### src/rtl/mult_requester_pkg.sv
// rtl/mult_requester_pkg.sv - shared types and constants for the multiplier requester
package mult_requester_pkg;

    localparam int MULT_WIDTH = 4;

    typedef enum logic [1:0] {
        S_IDLE,
        S_RUN,
        S_RESP
    } req_state_t;

    // State encoding of the sequential multiplier core this block drives.
    typedef enum logic [2:0] {
        IDLE,
        COMPUTE_BIT_0,
        COMPUTE_BIT_1,
        COMPUTE_BIT_2,
        COMPUTE_BIT_3,
        END_S
    } estado_t;

endpackage

### src/rtl/mult_requester_if.sv
// rtl/mult_requester_if.sv - upstream request, core en/END and downstream response signals
interface mult_requester_if #(
    parameter int WIDTH = mult_requester_pkg::MULT_WIDTH,
    parameter int CNT_W = 8
);
    logic                 req_valid_i;
    logic                 req_ready_o;
    logic [WIDTH-1:0]     req_a_i;
    logic [WIDTH-1:0]     req_b_i;
    logic                 mult_en_o;
    logic [WIDTH-1:0]     mult_a_o;
    logic [WIDTH-1:0]     mult_b_o;
    logic                 mult_done_i;
    logic [2*WIDTH-1:0]   mult_p_i;
    logic                 rsp_valid_o;
    logic                 rsp_ready_i;
    logic [2*WIDTH-1:0]   rsp_p_o;
    logic                 rsp_err_o;
    logic [CNT_W-1:0]     ops_cnt_o;

    modport master (
        input  req_valid_i, req_a_i, req_b_i, mult_done_i, mult_p_i, rsp_ready_i,
        output req_ready_o, mult_en_o, mult_a_o, mult_b_o,
               rsp_valid_o, rsp_p_o, rsp_err_o, ops_cnt_o
    );

    modport slave (
        output req_valid_i, req_a_i, req_b_i, mult_done_i, mult_p_i, rsp_ready_i,
        input  req_ready_o, mult_en_o, mult_a_o, mult_b_o,
               rsp_valid_o, rsp_p_o, rsp_err_o, ops_cnt_o
    );
endinterface

### src/rtl/mult_req_watchdog.sv
// rtl/mult_req_watchdog.sv - S_RUN cycle counter, built only with MULT_REQ_TIMEOUT_EN
module mult_req_watchdog #(
    parameter int TIMEOUT_CYC = 15
) (
    input  logic i_clk,
    input  logic i_rst,
    input  logic i_clear,
    input  logic i_cnt_en,
    output logic o_expired
);
    localparam int CW = $clog2(TIMEOUT_CYC + 1);

    logic [CW-1:0] r_cnt;

    always_ff @(posedge i_clk) begin
        if (i_rst || i_clear) begin
            r_cnt <= '0;
        end else if (i_cnt_en) begin
            r_cnt <= r_cnt + CW'(1);
        end
    end

    // Fires during the cycle whose edge brings the count to TIMEOUT_CYC.
    assign o_expired = i_cnt_en && (r_cnt == CW'(TIMEOUT_CYC - 1));
endmodule

### src/rtl/mult_requester.sv
// rtl/mult_requester.sv - en/END initiator for the sequential multiplier; optional MULT_REQ_TIMEOUT_EN
module mult_requester
    import mult_requester_pkg::*;
#(
    parameter int WIDTH = MULT_WIDTH,
    parameter int CNT_W = 8
`ifdef MULT_REQ_TIMEOUT_EN
    ,
    parameter int TIMEOUT_CYC = 15
`endif
) (
    input  logic             clk_i,
    input  logic             rst_i,
    mult_requester_if.master bus
);
    req_state_t           r_state;
    logic                 r_en;
    logic [WIDTH-1:0]     r_a;
    logic [WIDTH-1:0]     r_b;
    logic                 r_valid;
    logic [2*WIDTH-1:0]   r_p;
    logic                 r_err;
    logic [CNT_W-1:0]     r_ops;
    logic                 w_req_ready;
    logic                 w_expired;

    // Never start while the core still sits in END, even if it missed our reset.
    assign w_req_ready = (r_state == S_IDLE) && !bus.mult_done_i;

`ifdef MULT_REQ_TIMEOUT_EN
    mult_req_watchdog #(
        .TIMEOUT_CYC (TIMEOUT_CYC)
    ) u_watchdog (
        .i_clk     (clk_i),
        .i_rst     (rst_i),
        .i_clear   (r_state != S_RUN),
        .i_cnt_en  (r_state == S_RUN),
        .o_expired (w_expired)
    );
`else
    assign w_expired = 1'b0;
`endif

    always_ff @(posedge clk_i) begin
        if (rst_i) begin
            r_state <= S_IDLE;
            r_en    <= 1'b0;
            r_a     <= '0;
            r_b     <= '0;
            r_valid <= 1'b0;
            r_p     <= '0;
            r_err   <= 1'b0;
            r_ops   <= '0;
        end else begin
            case (r_state)
                S_IDLE: begin
                    if (bus.req_valid_i && w_req_ready) begin
                        r_a     <= bus.req_a_i;
                        r_b     <= bus.req_b_i;
                        r_en    <= 1'b1;
                        r_state <= S_RUN;
                    end
                end
                S_RUN: begin
                    // A completing core wins over a simultaneous timeout.
                    if (bus.mult_done_i) begin
                        r_p     <= bus.mult_p_i;
                        r_valid <= 1'b1;
                        r_err   <= 1'b0;
                        r_en    <= 1'b0;
                        r_state <= S_RESP;
                    end else if (w_expired) begin
                        r_p     <= '0;
                        r_valid <= 1'b1;
                        r_err   <= 1'b1;
                        r_en    <= 1'b0;
                        r_state <= S_RESP;
                    end
                end
                S_RESP: begin
                    if (bus.rsp_ready_i) begin
                        r_valid <= 1'b0;
                        r_ops   <= r_ops + CNT_W'(1);
                        r_state <= S_IDLE;
                    end
                end
                default: begin
                    r_en    <= 1'b0;
                    r_valid <= 1'b0;
                    r_state <= S_IDLE;
                end
            endcase
        end
    end

    assign bus.req_ready_o = w_req_ready;
    assign bus.mult_en_o   = r_en;
    assign bus.mult_a_o    = r_a;
    assign bus.mult_b_o    = r_b;
    assign bus.rsp_valid_o = r_valid;
    assign bus.rsp_p_o     = r_p;
    assign bus.rsp_err_o   = r_err;
    assign bus.ops_cnt_o   = r_ops;
endmodule
### src/flat_wrapper.sv
// flat-port wrapper written by rule: the top's interface ports become plain ports
module mult_requester_flat import mult_requester_pkg::*;
#(
    parameter int WIDTH = MULT_WIDTH,
    parameter int CNT_W = 8

)
  (clk_i, rst_i, bus_req_valid_i, bus_req_a_i, bus_req_b_i, bus_mult_done_i, bus_mult_p_i, bus_rsp_ready_i, bus_req_ready_o, bus_mult_en_o, bus_mult_a_o, bus_mult_b_o, bus_rsp_valid_o, bus_rsp_p_o, bus_rsp_err_o, bus_ops_cnt_o);
  mult_requester_if #(.WIDTH(WIDTH), .CNT_W(CNT_W)) bus_i ();
  input  logic clk_i;
  input  logic rst_i;
  input wire logic [$bits(bus_i.req_valid_i)-1:0] bus_req_valid_i;
  input wire logic [$bits(bus_i.req_a_i)-1:0] bus_req_a_i;
  input wire logic [$bits(bus_i.req_b_i)-1:0] bus_req_b_i;
  input wire logic [$bits(bus_i.mult_done_i)-1:0] bus_mult_done_i;
  input wire logic [$bits(bus_i.mult_p_i)-1:0] bus_mult_p_i;
  input wire logic [$bits(bus_i.rsp_ready_i)-1:0] bus_rsp_ready_i;
  output wire logic [$bits(bus_i.req_ready_o)-1:0] bus_req_ready_o;
  output wire logic [$bits(bus_i.mult_en_o)-1:0] bus_mult_en_o;
  output wire logic [$bits(bus_i.mult_a_o)-1:0] bus_mult_a_o;
  output wire logic [$bits(bus_i.mult_b_o)-1:0] bus_mult_b_o;
  output wire logic [$bits(bus_i.rsp_valid_o)-1:0] bus_rsp_valid_o;
  output wire logic [$bits(bus_i.rsp_p_o)-1:0] bus_rsp_p_o;
  output wire logic [$bits(bus_i.rsp_err_o)-1:0] bus_rsp_err_o;
  output wire logic [$bits(bus_i.ops_cnt_o)-1:0] bus_ops_cnt_o;
  assign bus_i.req_valid_i = bus_req_valid_i;
  assign bus_i.req_a_i = bus_req_a_i;
  assign bus_i.req_b_i = bus_req_b_i;
  assign bus_i.mult_done_i = bus_mult_done_i;
  assign bus_i.mult_p_i = bus_mult_p_i;
  assign bus_i.rsp_ready_i = bus_rsp_ready_i;
  assign bus_req_ready_o = bus_i.req_ready_o;
  assign bus_mult_en_o = bus_i.mult_en_o;
  assign bus_mult_a_o = bus_i.mult_a_o;
  assign bus_mult_b_o = bus_i.mult_b_o;
  assign bus_rsp_valid_o = bus_i.rsp_valid_o;
  assign bus_rsp_p_o = bus_i.rsp_p_o;
  assign bus_rsp_err_o = bus_i.rsp_err_o;
  assign bus_ops_cnt_o = bus_i.ops_cnt_o;
  mult_requester #(.WIDTH(WIDTH), .CNT_W(CNT_W)) u_core (.clk_i(clk_i), .rst_i(rst_i), .bus(bus_i));
endmodule
### config.mk
export PLATFORM = ihp-sg13g2
export DESIGN_NAME = mult_requester_flat
export DESIGN_NICKNAME = d
export VERILOG_FILES = /design/src/rtl/mult_requester_pkg.sv /design/src/rtl/mult_requester_if.sv /design/src/rtl/mult_req_watchdog.sv /design/src/rtl/mult_requester.sv /design/src/flat_wrapper.sv
export SDC_FILE = /design/constraint.sdc
export NUM_CORES = 1
export LEC_CHECK = 0
export ABC_AREA = 1
export BUFFER_PORTS_ARGS = -buffer_cell sg13g2_buf_2
export CORE_MARGIN = 24
export CORE_UTILIZATION = 45
export CTS_CLUSTER_DIAMETER = 100
export CTS_CLUSTER_SIZE = 7
export DETAILED_ROUTE_END_ITERATION = 8
export PLACE_DENSITY = 0.77
export SYNTH_ARGS = -nofsm -noshare
export SYNTH_HDL_FRONTEND = slang
export SYNTH_SLANG_ARGS = --single-unit
### constraint.sdc
create_clock -name clk_i -period 0.9 [get_ports clk_i]
set_input_delay 0.09 -clock clk_i [delete_from_list [all_inputs] [get_ports clk_i]]
set_output_delay 0.09 -clock clk_i [all_outputs]
set_load 0.02 [all_outputs]
==> results of run 1 <==
-- synth_stat cells (2+ instances only) --
master	instances	share of area
sg13g2_dfrbpq_1	28	0.61
sg13g2_inv_1	21	0.051
sg13g2_a21oi_1	20	0.080
sg13g2_o21ai_1	19	0.076
sg13g2_nor2_1	7	0.023
sg13g2_nor3_1	5	0.020
sg13g2_nand2_1	4	0.013
sg13g2_nor2b_1	4	0.016
sg13g2_buf_2	3	0.012
sg13g2_nand3_1	3	0.012
sg13g2_nor3_2	3	0.022
sg13g2_buf_1	2	0.0064
sg13g2_nand2_2	2	0.0097
-- layout make-up --
class / instances / area share
inverter: 23 / 0.0414
timing repair buffer: 71 / 0.205
sequential: 28 / 0.431
multi-input combinational: 74 / 0.227
tie: 29 / 0.0658
clock buffer: 8 / 0.0295
-- power breakdown --
group | switching, mW | internal (mW)
clock network | 0.257 | 0.243
logic | 0.121 | 0.0888
registers | 0.0152 | 1.74
total | 0.393 | 2.07
-- worst max path at each step --
stage	start	end	depth (start not counted)
floorplan	u_core.bus.ops_cnt_o[0]$_SDFFE_PP0P_	u_core.bus.ops_cnt_o[7]$_SDFFE_PP0P_	5
global placement	u_core.r_state[0]$_SDFFE_PP0P_	u_core.bus.ops_cnt_o[2]$_SDFFE_PP0P_	7
detailed placement	u_core.r_state[0]$_SDFFE_PP0P_	u_core.bus.mult_b_o[2]$_SDFFE_PP0P_	6
CTS	u_core.r_state[0]$_SDFFE_PP0P_	u_core.bus.ops_cnt_o[7]$_SDFFE_PP0P_	6
global route	u_core.r_state[0]$_SDFFE_PP0P_	u_core.bus.ops_cnt_o[7]$_SDFFE_PP0P_	6
finish	u_core.r_state[0]$_SDFFE_PP0P_	u_core.bus.ops_cnt_o[7]$_SDFFE_PP0P_	6
-- worst reg2reg max path, stage by stage (launching register included) --
cell	delay (ns)
sg13g2_dfrbpq_2	0.20
sg13g2_inv_4	0.03
sg13g2_nand3_1	0.14
sg13g2_nor3_2	0.14
sg13g2_nand3_1	0.15
sg13g2_nand2b_2	0.05
sg13g2_nor2b_2	0.09
-- sequential cells by signal (all words and copies together), names as in the netlist --
name                    cells
u_core.bus.rsp_p_o          8
u_core.bus.mult_en_o        1
u_core.bus.mult_a_o         4
u_core.bus.rsp_valid_o      1
u_core.r_state              2
u_core.bus.ops_cnt_o        8
u_core.bus.mult_b_o         4
-- layer usage --
metal / up-vias / share of wire
Metal5: - / 0
Metal4: 0 / 0.034
Metal3: 24 / 0.39
Metal2: 477 / 0.57
Metal1: 627 / -
-- through the flow --
step / util / hold slack (ns) / total power, mW
3_3_place_gp: 0.617 / 0.253 / 1.96
3_5_place_dp: 0.617 / 0.256 / 1.97
6_report: 0.666 / 0.0513 / 2.46
4_1_cts: 0.642 / 0.0437 / 2.46
5_1_grt: 0.666 / 0.0423 / 2.55
2_1_floorplan: - / 0.151 / 1.88
-- logic make-up (layout without fill, tap and decap cells) --
group | after synthesis | after routing | share of synthesized area
AO/OA/AOI/OAI | 39 | 39 | 0.157
other | 2 | 29 | 0.00644
buffers and inverters | 28 | 102 | 0.0772
flip-flops | 28 | 28 | 0.608
AND/OR/NAND/NOR | 35 | 35 | 0.151
-- timing repair --
action                                  CTS  global route
pin swaps                                 0             7
setup buffers                             1             7
gates resized for setup                   4            15
endpoints found under the setup margin    5            23
==> results.md, run 1 <==
- The flow ran to the end, but the final reports show violations.
- The checks that failed: setup timing.
- The routing layer with the top usage in global route is Metal2.
- In this run the register-to-register setup slack is -0.007 ns.
- The effective utilization at floorplan is 0.470.
- The critical path required time is 0.98 ns.
- The max-fanout violation count was 0.
- Setup repair after global routing could not meet its margin everywhere.
- The H-tree level count is 2.
- The floorplan step defined a core boundary enclosing 0.00480 sq mm.
- The first global-routing pass estimated 7.41 mm of wire.
- Among all flip-flop cells after synthesis, the most frequent one is sg13g2_dfrbpq_1.
- The clock transition at the registers of the reported paths is 0.05 ns.
- The highest clock rate is 1100 MHz.
- The number of cells traversed by the worst hold path is 3.
- The final-report setup violation count is 2.
- The slowest stage of the critical path belongs to the cell sg13g2_dfrbpq_2.
- Summing all flip-flop and latch instances after layout gives 0.00138 sq mm.
- Measured against its own limit, the worst slew margin works out to 0.940.
- The power density over the cells is 769 mW/mm^2.
- The die outline height is 119 microns.
- The clock tree from TritonCTS is done.
- The startpoint class of the critical path is a flip-flop.
- The worst path buffer plus inverter count is 1.
- The number of iterations in the first detailed-routing pass is 4.
- After detailed placement, the design holds a cell count of 217.
- Entering global routing, the biggest net connects 9 pins.
- The total I/O pin count is between 40 and 50.
- The number of maximum-capacitance violations is 0.
- The quantity of I/O buffers inserted on ports is 47.
- The path with the worst hold slack has its endpoint at u_core.bus.rsp_p_o[6]$_SDFFE_PP0P_.
- Prior to clock tree synthesis, the placed netlist has a worst setup slack of -0.0144 ns.
- The library cell used most frequently in the layout, excluding fill and tap cells, is sg13g2_buf_2.
- Summed over all layers, the routed wires come to just over 5 mm.
- The via count is roughly 1100.
- Compared with the post-synthesis result, the final layout area differs by 41.8%.
- The logic depth of the worst register-to-register path is 6.
- The post-synthesis register bit count is 28.
- The number of hold buffers added after CTS was 0.
- For this design, the sink count on the clock tree is 28.
- Traced cell by cell, the critical path runs through inv_4 > nand3_1 > nor3_2 > nand3_1 > nand2b_2 > nor2b_2.
- Counting distinct cell types in the post-synthesis netlist gives 24.
- The setup clock skew after layout is roughly 0.0017 ns.
- Measured along the x axis, the die boundary spans ~120 microns.
- The number of nets in the finished design is 253.
- The final weighted congestion of routability-driven global placement is about 0.52.
- The endpoint identified for the worst register-to-register timing path is u_core.bus.ops_cnt_o[7]$_SDFFE_PP0P_.
- The largest single stage delay on the critical path is around 0.20 ns.
- The number of standard cells in the layout, taps in and fillers out is 233.
- After layout, the worst setup slack is -0.00750 ns.
- The first routing iteration left 41 violations.
- The number of warnings printed during yosys synthesis is 1.
- STA classifies the critical path endpoint as a flip-flop.
- For this run, the total global-route usage over all layers was measured as 0.0496.
- For the pin with the worst max-slew slack, the measured transition is 0.151 ns.
- The antenna diode count is 0.
- The final critical delay including setup and external delays is 0.907 ns.
- The post-synth design cell area is roughly 0.0023 sq mm.
- The worst min-delay path class is in2reg.
- The wire length on Metal2 is slightly below 3 mm.
- For this run, design rule violations remaining after detail routing come to 0.
- In this run the critical register-to-register path is launched from u_core.r_state[0]$_SDFFE_PP0P_.
- After detailed routing, the average wire length per cell comes to ~22 microns.
- Clock latency on the worst-skew pair, taken at its later pin, is approximately 0.19 ns.
- The post-detailed-placement cell area is 0.00296 sq mm.
- For this run, global-route usage on Metal4 was measured as 0.
- The routed length on Metal4 is 173 microns.
- No sink is reached through more buffers than the 2 on the longest clock path.
- Data on the critical path arrives at its endpoint at 0.99 ns.
- The worst setup path is of the reg2reg kind.
- The global routing usage on Metal2 is 0.131.
- Of all nets on the critical path, the largest fanout is 3.
- The count of fill cells added during filler insertion is 247.
- The number of hold-slack violations in the final timing report came to 0.
- Of the cells placed in the final design, the portion with a size suffix greater than 1 is 0.356.
- The area of combinational cells with multiple inputs is 728 sq um.
- The number of core rows is 18.
- After routing the design area is 0.00320 sq mm.
- The via count of the first global-routing pass is approximately 1100.
- Detailed placement finished with a half-perimeter wire length of 4.09 mm.
- The Metal3 track demand over resource in global routing is 0.0740.
- The overall overflow remaining after global route is 0.
- The die outline area is 0.0141 sq mm.
- CTS placed an instance of sg13g2_buf_4 at the clock tree root.
- The number of nets with antenna violations after detailed routing is 0.
- In the layout the commonest cells are sg13g2_buf_2, sg13g2_tiehi, sg13g2_dfrbpq_1, sg13g2_inv_1, sg13g2_a21oi_1.
- The via density per instance is roughly 4.8.
- Synthesis produced 132 cells.
- For this design the static power due to leakage is around 120 nW.
- The initial antenna violation count is 0.
- The design received a total of 0 well taps at floorplan.
- For this run, the register share of the synthesized area comes to 0.608.
- Among the stages of the critical path, the cell type that occurs most often is sg13g2_nand3_1.
- The maximum vdd ir drop is 0.00709 V.
- Broken down by cell family, the worst path's largest delay share belongs to simple AND/OR/NAND/NOR gates.
- The worst hold path begins at bus_mult_p_i[6].
- The final max-slew violation count is 0.
- The period utilization is 1.01.
- The per-instance average area after synthesis is 17.1 sq um.
- The TritonCTS buffer count is 5.
- Adding up every negative setup slack in the final design gives -0.00914 ns.
- The routed length on Metal3 is 1.98 mm.
(Power assumes the default switching activity.)
==> run 2: changes to the inputs <==
--- a/config.mk
+++ b/config.mk
@@ -6,7 +6,7 @@
 export NUM_CORES = 1
 export LEC_CHECK = 0
 export ABC_AREA = 1
-export BUFFER_PORTS_ARGS = -buffer_cell sg13g2_buf_2
+export BUFFER_PORTS_ARGS = -buffer_cell sg13g2_buf_4
 export CORE_MARGIN = 24
 export CORE_UTILIZATION = 45
 export CTS_CLUSTER_DIAMETER = 100
==> run 2 against run 1 <==
Compared with the run above:
- the flow still finishes with violations (setup timing)
- combinational power increased by 18%
- final cell count up 3.0%
- hold slack got worse by 0.0086 ns
==> results.md, run 2 (synthesis gave the netlist of run 1 again) <==
- The quantity of I/O buffers inserted on ports is 47 (unchanged).
- In the layout the commonest cells are sg13g2_buf_4, sg13g2_tiehi, sg13g2_dfrbpq_1, sg13g2_buf_1, sg13g2_inv_1.
- The initial antenna violation count is 0 (unchanged).
- The post-synthesis to final-layout area growth is 56.6%.
- The final max-slew violation count is 0 (unchanged).
- The leakage component of the power is 103 nW (-12%).
- The TritonCTS buffer count is 5 (unchanged).
- The average wire length per cell after detail routing is 22.3 microns (+3.1%).
- The relative slew slack is 0.934 (-0.00577).
- The wire length on Metal2 is 3.18 mm (+9.6%).
- The overall overflow remaining after global route is 0 (unchanged).
- The routed wire length was 5.36 mm (+6.2%).
- The highest clock rate is 995 MHz (-9.7%).
- TritonCTS built the clock tree.
- The number of buffers between clock root and the deepest sink came to 2 (unchanged).
- The via count of the first global-routing pass came to 1138 (+2.2%).
- The critical path is of the reg2reg type.
- The clock transition at the registers of the reported paths was 0.05 ns (about the same).
- The effective utilization at floorplan was 0.470 (unchanged).
- The routed length on Metal3 is 2.03 mm (+2.6%).
- The worst-skew pair later-pin latency was 0.19 ns (about the same).
- Setup repair after global routing could not meet its margin everywhere.
- The number of nets in the finished design is 261 (+3.2%).
- The design internal power is 2.09 mW (+1.2%).
- The maximum vdd ir drop came to 0.00755 V (+6.6%).
- The hold-fix buffer count after cts was 0 (unchanged).
- The final critical delay including setup and external delays is 1.00 ns (+0.0971 ns).
- The final core area utilization is 0.736 (+0.0695).
- The period utilization is 1.12 (+0.108).
- The switching power came to 398 uW (+1.3%).
- In this run the clock root is driven by a sg13g2_buf_4.
- The antenna diode count is 0 (unchanged).
- The critical path required time came to 0.97 ns (about the same).
- The power density over the cells came to 705 mW/mm^2 (-8.4%).
- The number of hold-slack violations in the final timing report is 0 (unchanged).
- The wire length of the first global-routing pass is 7.82 mm (+5.5%).
- The number of core rows is 18 (unchanged).
- The max-fanout violation count is 0 (unchanged).
- The flow ran to the end, but the final reports show violations.
- The count of inserted tapcells came to 0 (unchanged).
- The setup clock skew after layout was 0.00239 ns (+0.000676 ns).
- The total design power was 2.49 mW (+1.2%).
- The core area is 0.00480 sq mm (unchanged).
- The worst path arrival time is 1.07 ns (+0.08 ns).
- The worst setup path is captured at a flip-flop.
- The final weighted congestion of routability-driven global placement came to 0.528 (+1.2%).
- The minimum setup slack after placement was -0.0551 ns (-0.0407 ns).
- The portion of total power attributed to sequential cells came to 0.704 (-0.008).
- The count of fill cells added during filler insertion is 232 (-6.1%).
- The switching part of the total power is 0.160 (about the same).
- The post-route DRC violation count is 0 (unchanged).
- The share of cells above drive strength 1 was 0.371 (+0.0146).
- STA classifies the critical path startpoint as a flip-flop.
- The total I/O pin count is 49 (unchanged).
- The horizontal die dimension is 119 microns (unchanged).
- The die outline area is 0.0141 sq mm (unchanged).
- The number of maximum-capacitance violations came to 0 (unchanged).
- In this run the most critical hold path is launched from rst_i.
- The via count is 1173 (+4.0%).
- The pin slew with the least headroom to its limit was 0.166 ns (+0.0145 ns).
- The critical path launch point is u_core.r_state[0]$_SDFFE_PP0P_.
- The min-delay analysis places its worst path in the category in2reg.
- The overall global routing resource usage is 0.0517 (+0.00211).
- The H-tree level count came to 2 (unchanged).
- The via density per instance was 4.89 (+0.96%).
- The TritonCTS sink count is 28 (unchanged).
- The number of iterations in the first detailed-routing pass is 4 (unchanged).
- The die outline height is 119 microns (unchanged).
- The final worst slack is -0.105 ns (-0.0971 ns).
- Leaving out fill and tap cells, the most frequent cell in the layout is sg13g2_buf_4.
- The routed length on Metal4 came to 156 microns (-9.8%).
- The HPWL after detailed placement is 4.19 mm (+2.3%).
- The final reports fail on setup timing.
- The final-report setup violation count is 17 (+15).
- The worst register-to-register path begins at u_core.r_state[0]$_SDFFE_PP0P_.
- The share of power burned in combinational logic came to 0.099 (+0.014).
- The biggest fanout along the worst timing path came to 3 (unchanged).
- The proportion of power drawn by the clock network is 0.197 (-0.006).
- The smallest hold slack is 0.0426 ns (-0.00863 ns).
- The pin count of the biggest net entering global routing is 9 (unchanged).
- The number of nets with antenna violations after detailed routing is 0 (unchanged).
- The starting DRC count in detailed routing came to 83 (+100%).
[run 2: cell count changes in the layout (fill, tap and decap cells not counted), sizes merged]
cell / before / now
buf: 79 / 86
[run 2: through the flow]
stage	cells	TNS [ns]	area (sq um)
floorplan	159	0	2470
global placement	216	0	3210
detailed placement	216	-0.167	3210
CTS	232	-0.0904	3390
global route	240	-2.13	3530
finish	240	-0.724	3530
[run 2: critical path: stages, from the launching register on]
cell,delay [ns]
sg13g2_dfrbpq_2,0.21
sg13g2_inv_4,0.03
sg13g2_nand3_1,0.15
sg13g2_buf_1,0.12
sg13g2_nor2_2,0.07
sg13g2_nand2_2,0.09
sg13g2_nor2_2,0.08
sg13g2_o21ai_1,0.07
sg13g2_nor2b_1,0.08
[run 2: area by class of cell]
class	count	area, sq um	share of cell area
sequential	28	1380	0.389
timing repair buffer	79	971	0.275
multi-input combinational	74	755	0.214
tie	29	210	0.0596
inverter	23	134	0.0380
clock buffer	7	87.1	0.0247
[run 2: worst paths after layout]
check,end,depth (start not counted),slack [ns]
worst max-delay path,u_core.bus.ops_cnt_o[6]$_SDFFE_PP0P_,8,-0.10
worst min register to register,u_core.bus.mult_a_o[1]$_SDFFE_PP0P_,2,0.29
worst max register to register,u_core.bus.ops_cnt_o[6]$_SDFFE_PP0P_,8,-0.10
worst min-delay path,u_core.bus.rsp_valid_o$_SDFFE_PP0P_,2,0.04
[run 2: what timing repair did]
action	4_1_cts	5_1_grt
gates cloned	0	0
resized for setup	5	18
setup buffers	9	12
setup endpoints to repair	11	23
pin swaps	4	10
[run 2: power by group through the flow]
stage	combinational, mW	clock (mW)	sequential [mW]
final	0.247	0.490	1.75
after global routing	0.270	0.555	1.75
after CTS	0.235	0.508	1.75
after detailed placement	0.229	0	1.78
after global placement	0.224	0	1.78
after floorplan	0.0778	0	1.80
[run 2: metal layers]
metal	share of wire	global-route usage
Metal5	0	0
Metal3	0.38	0.0712
Metal2	0.59	0.145
Metal4	0.029	0
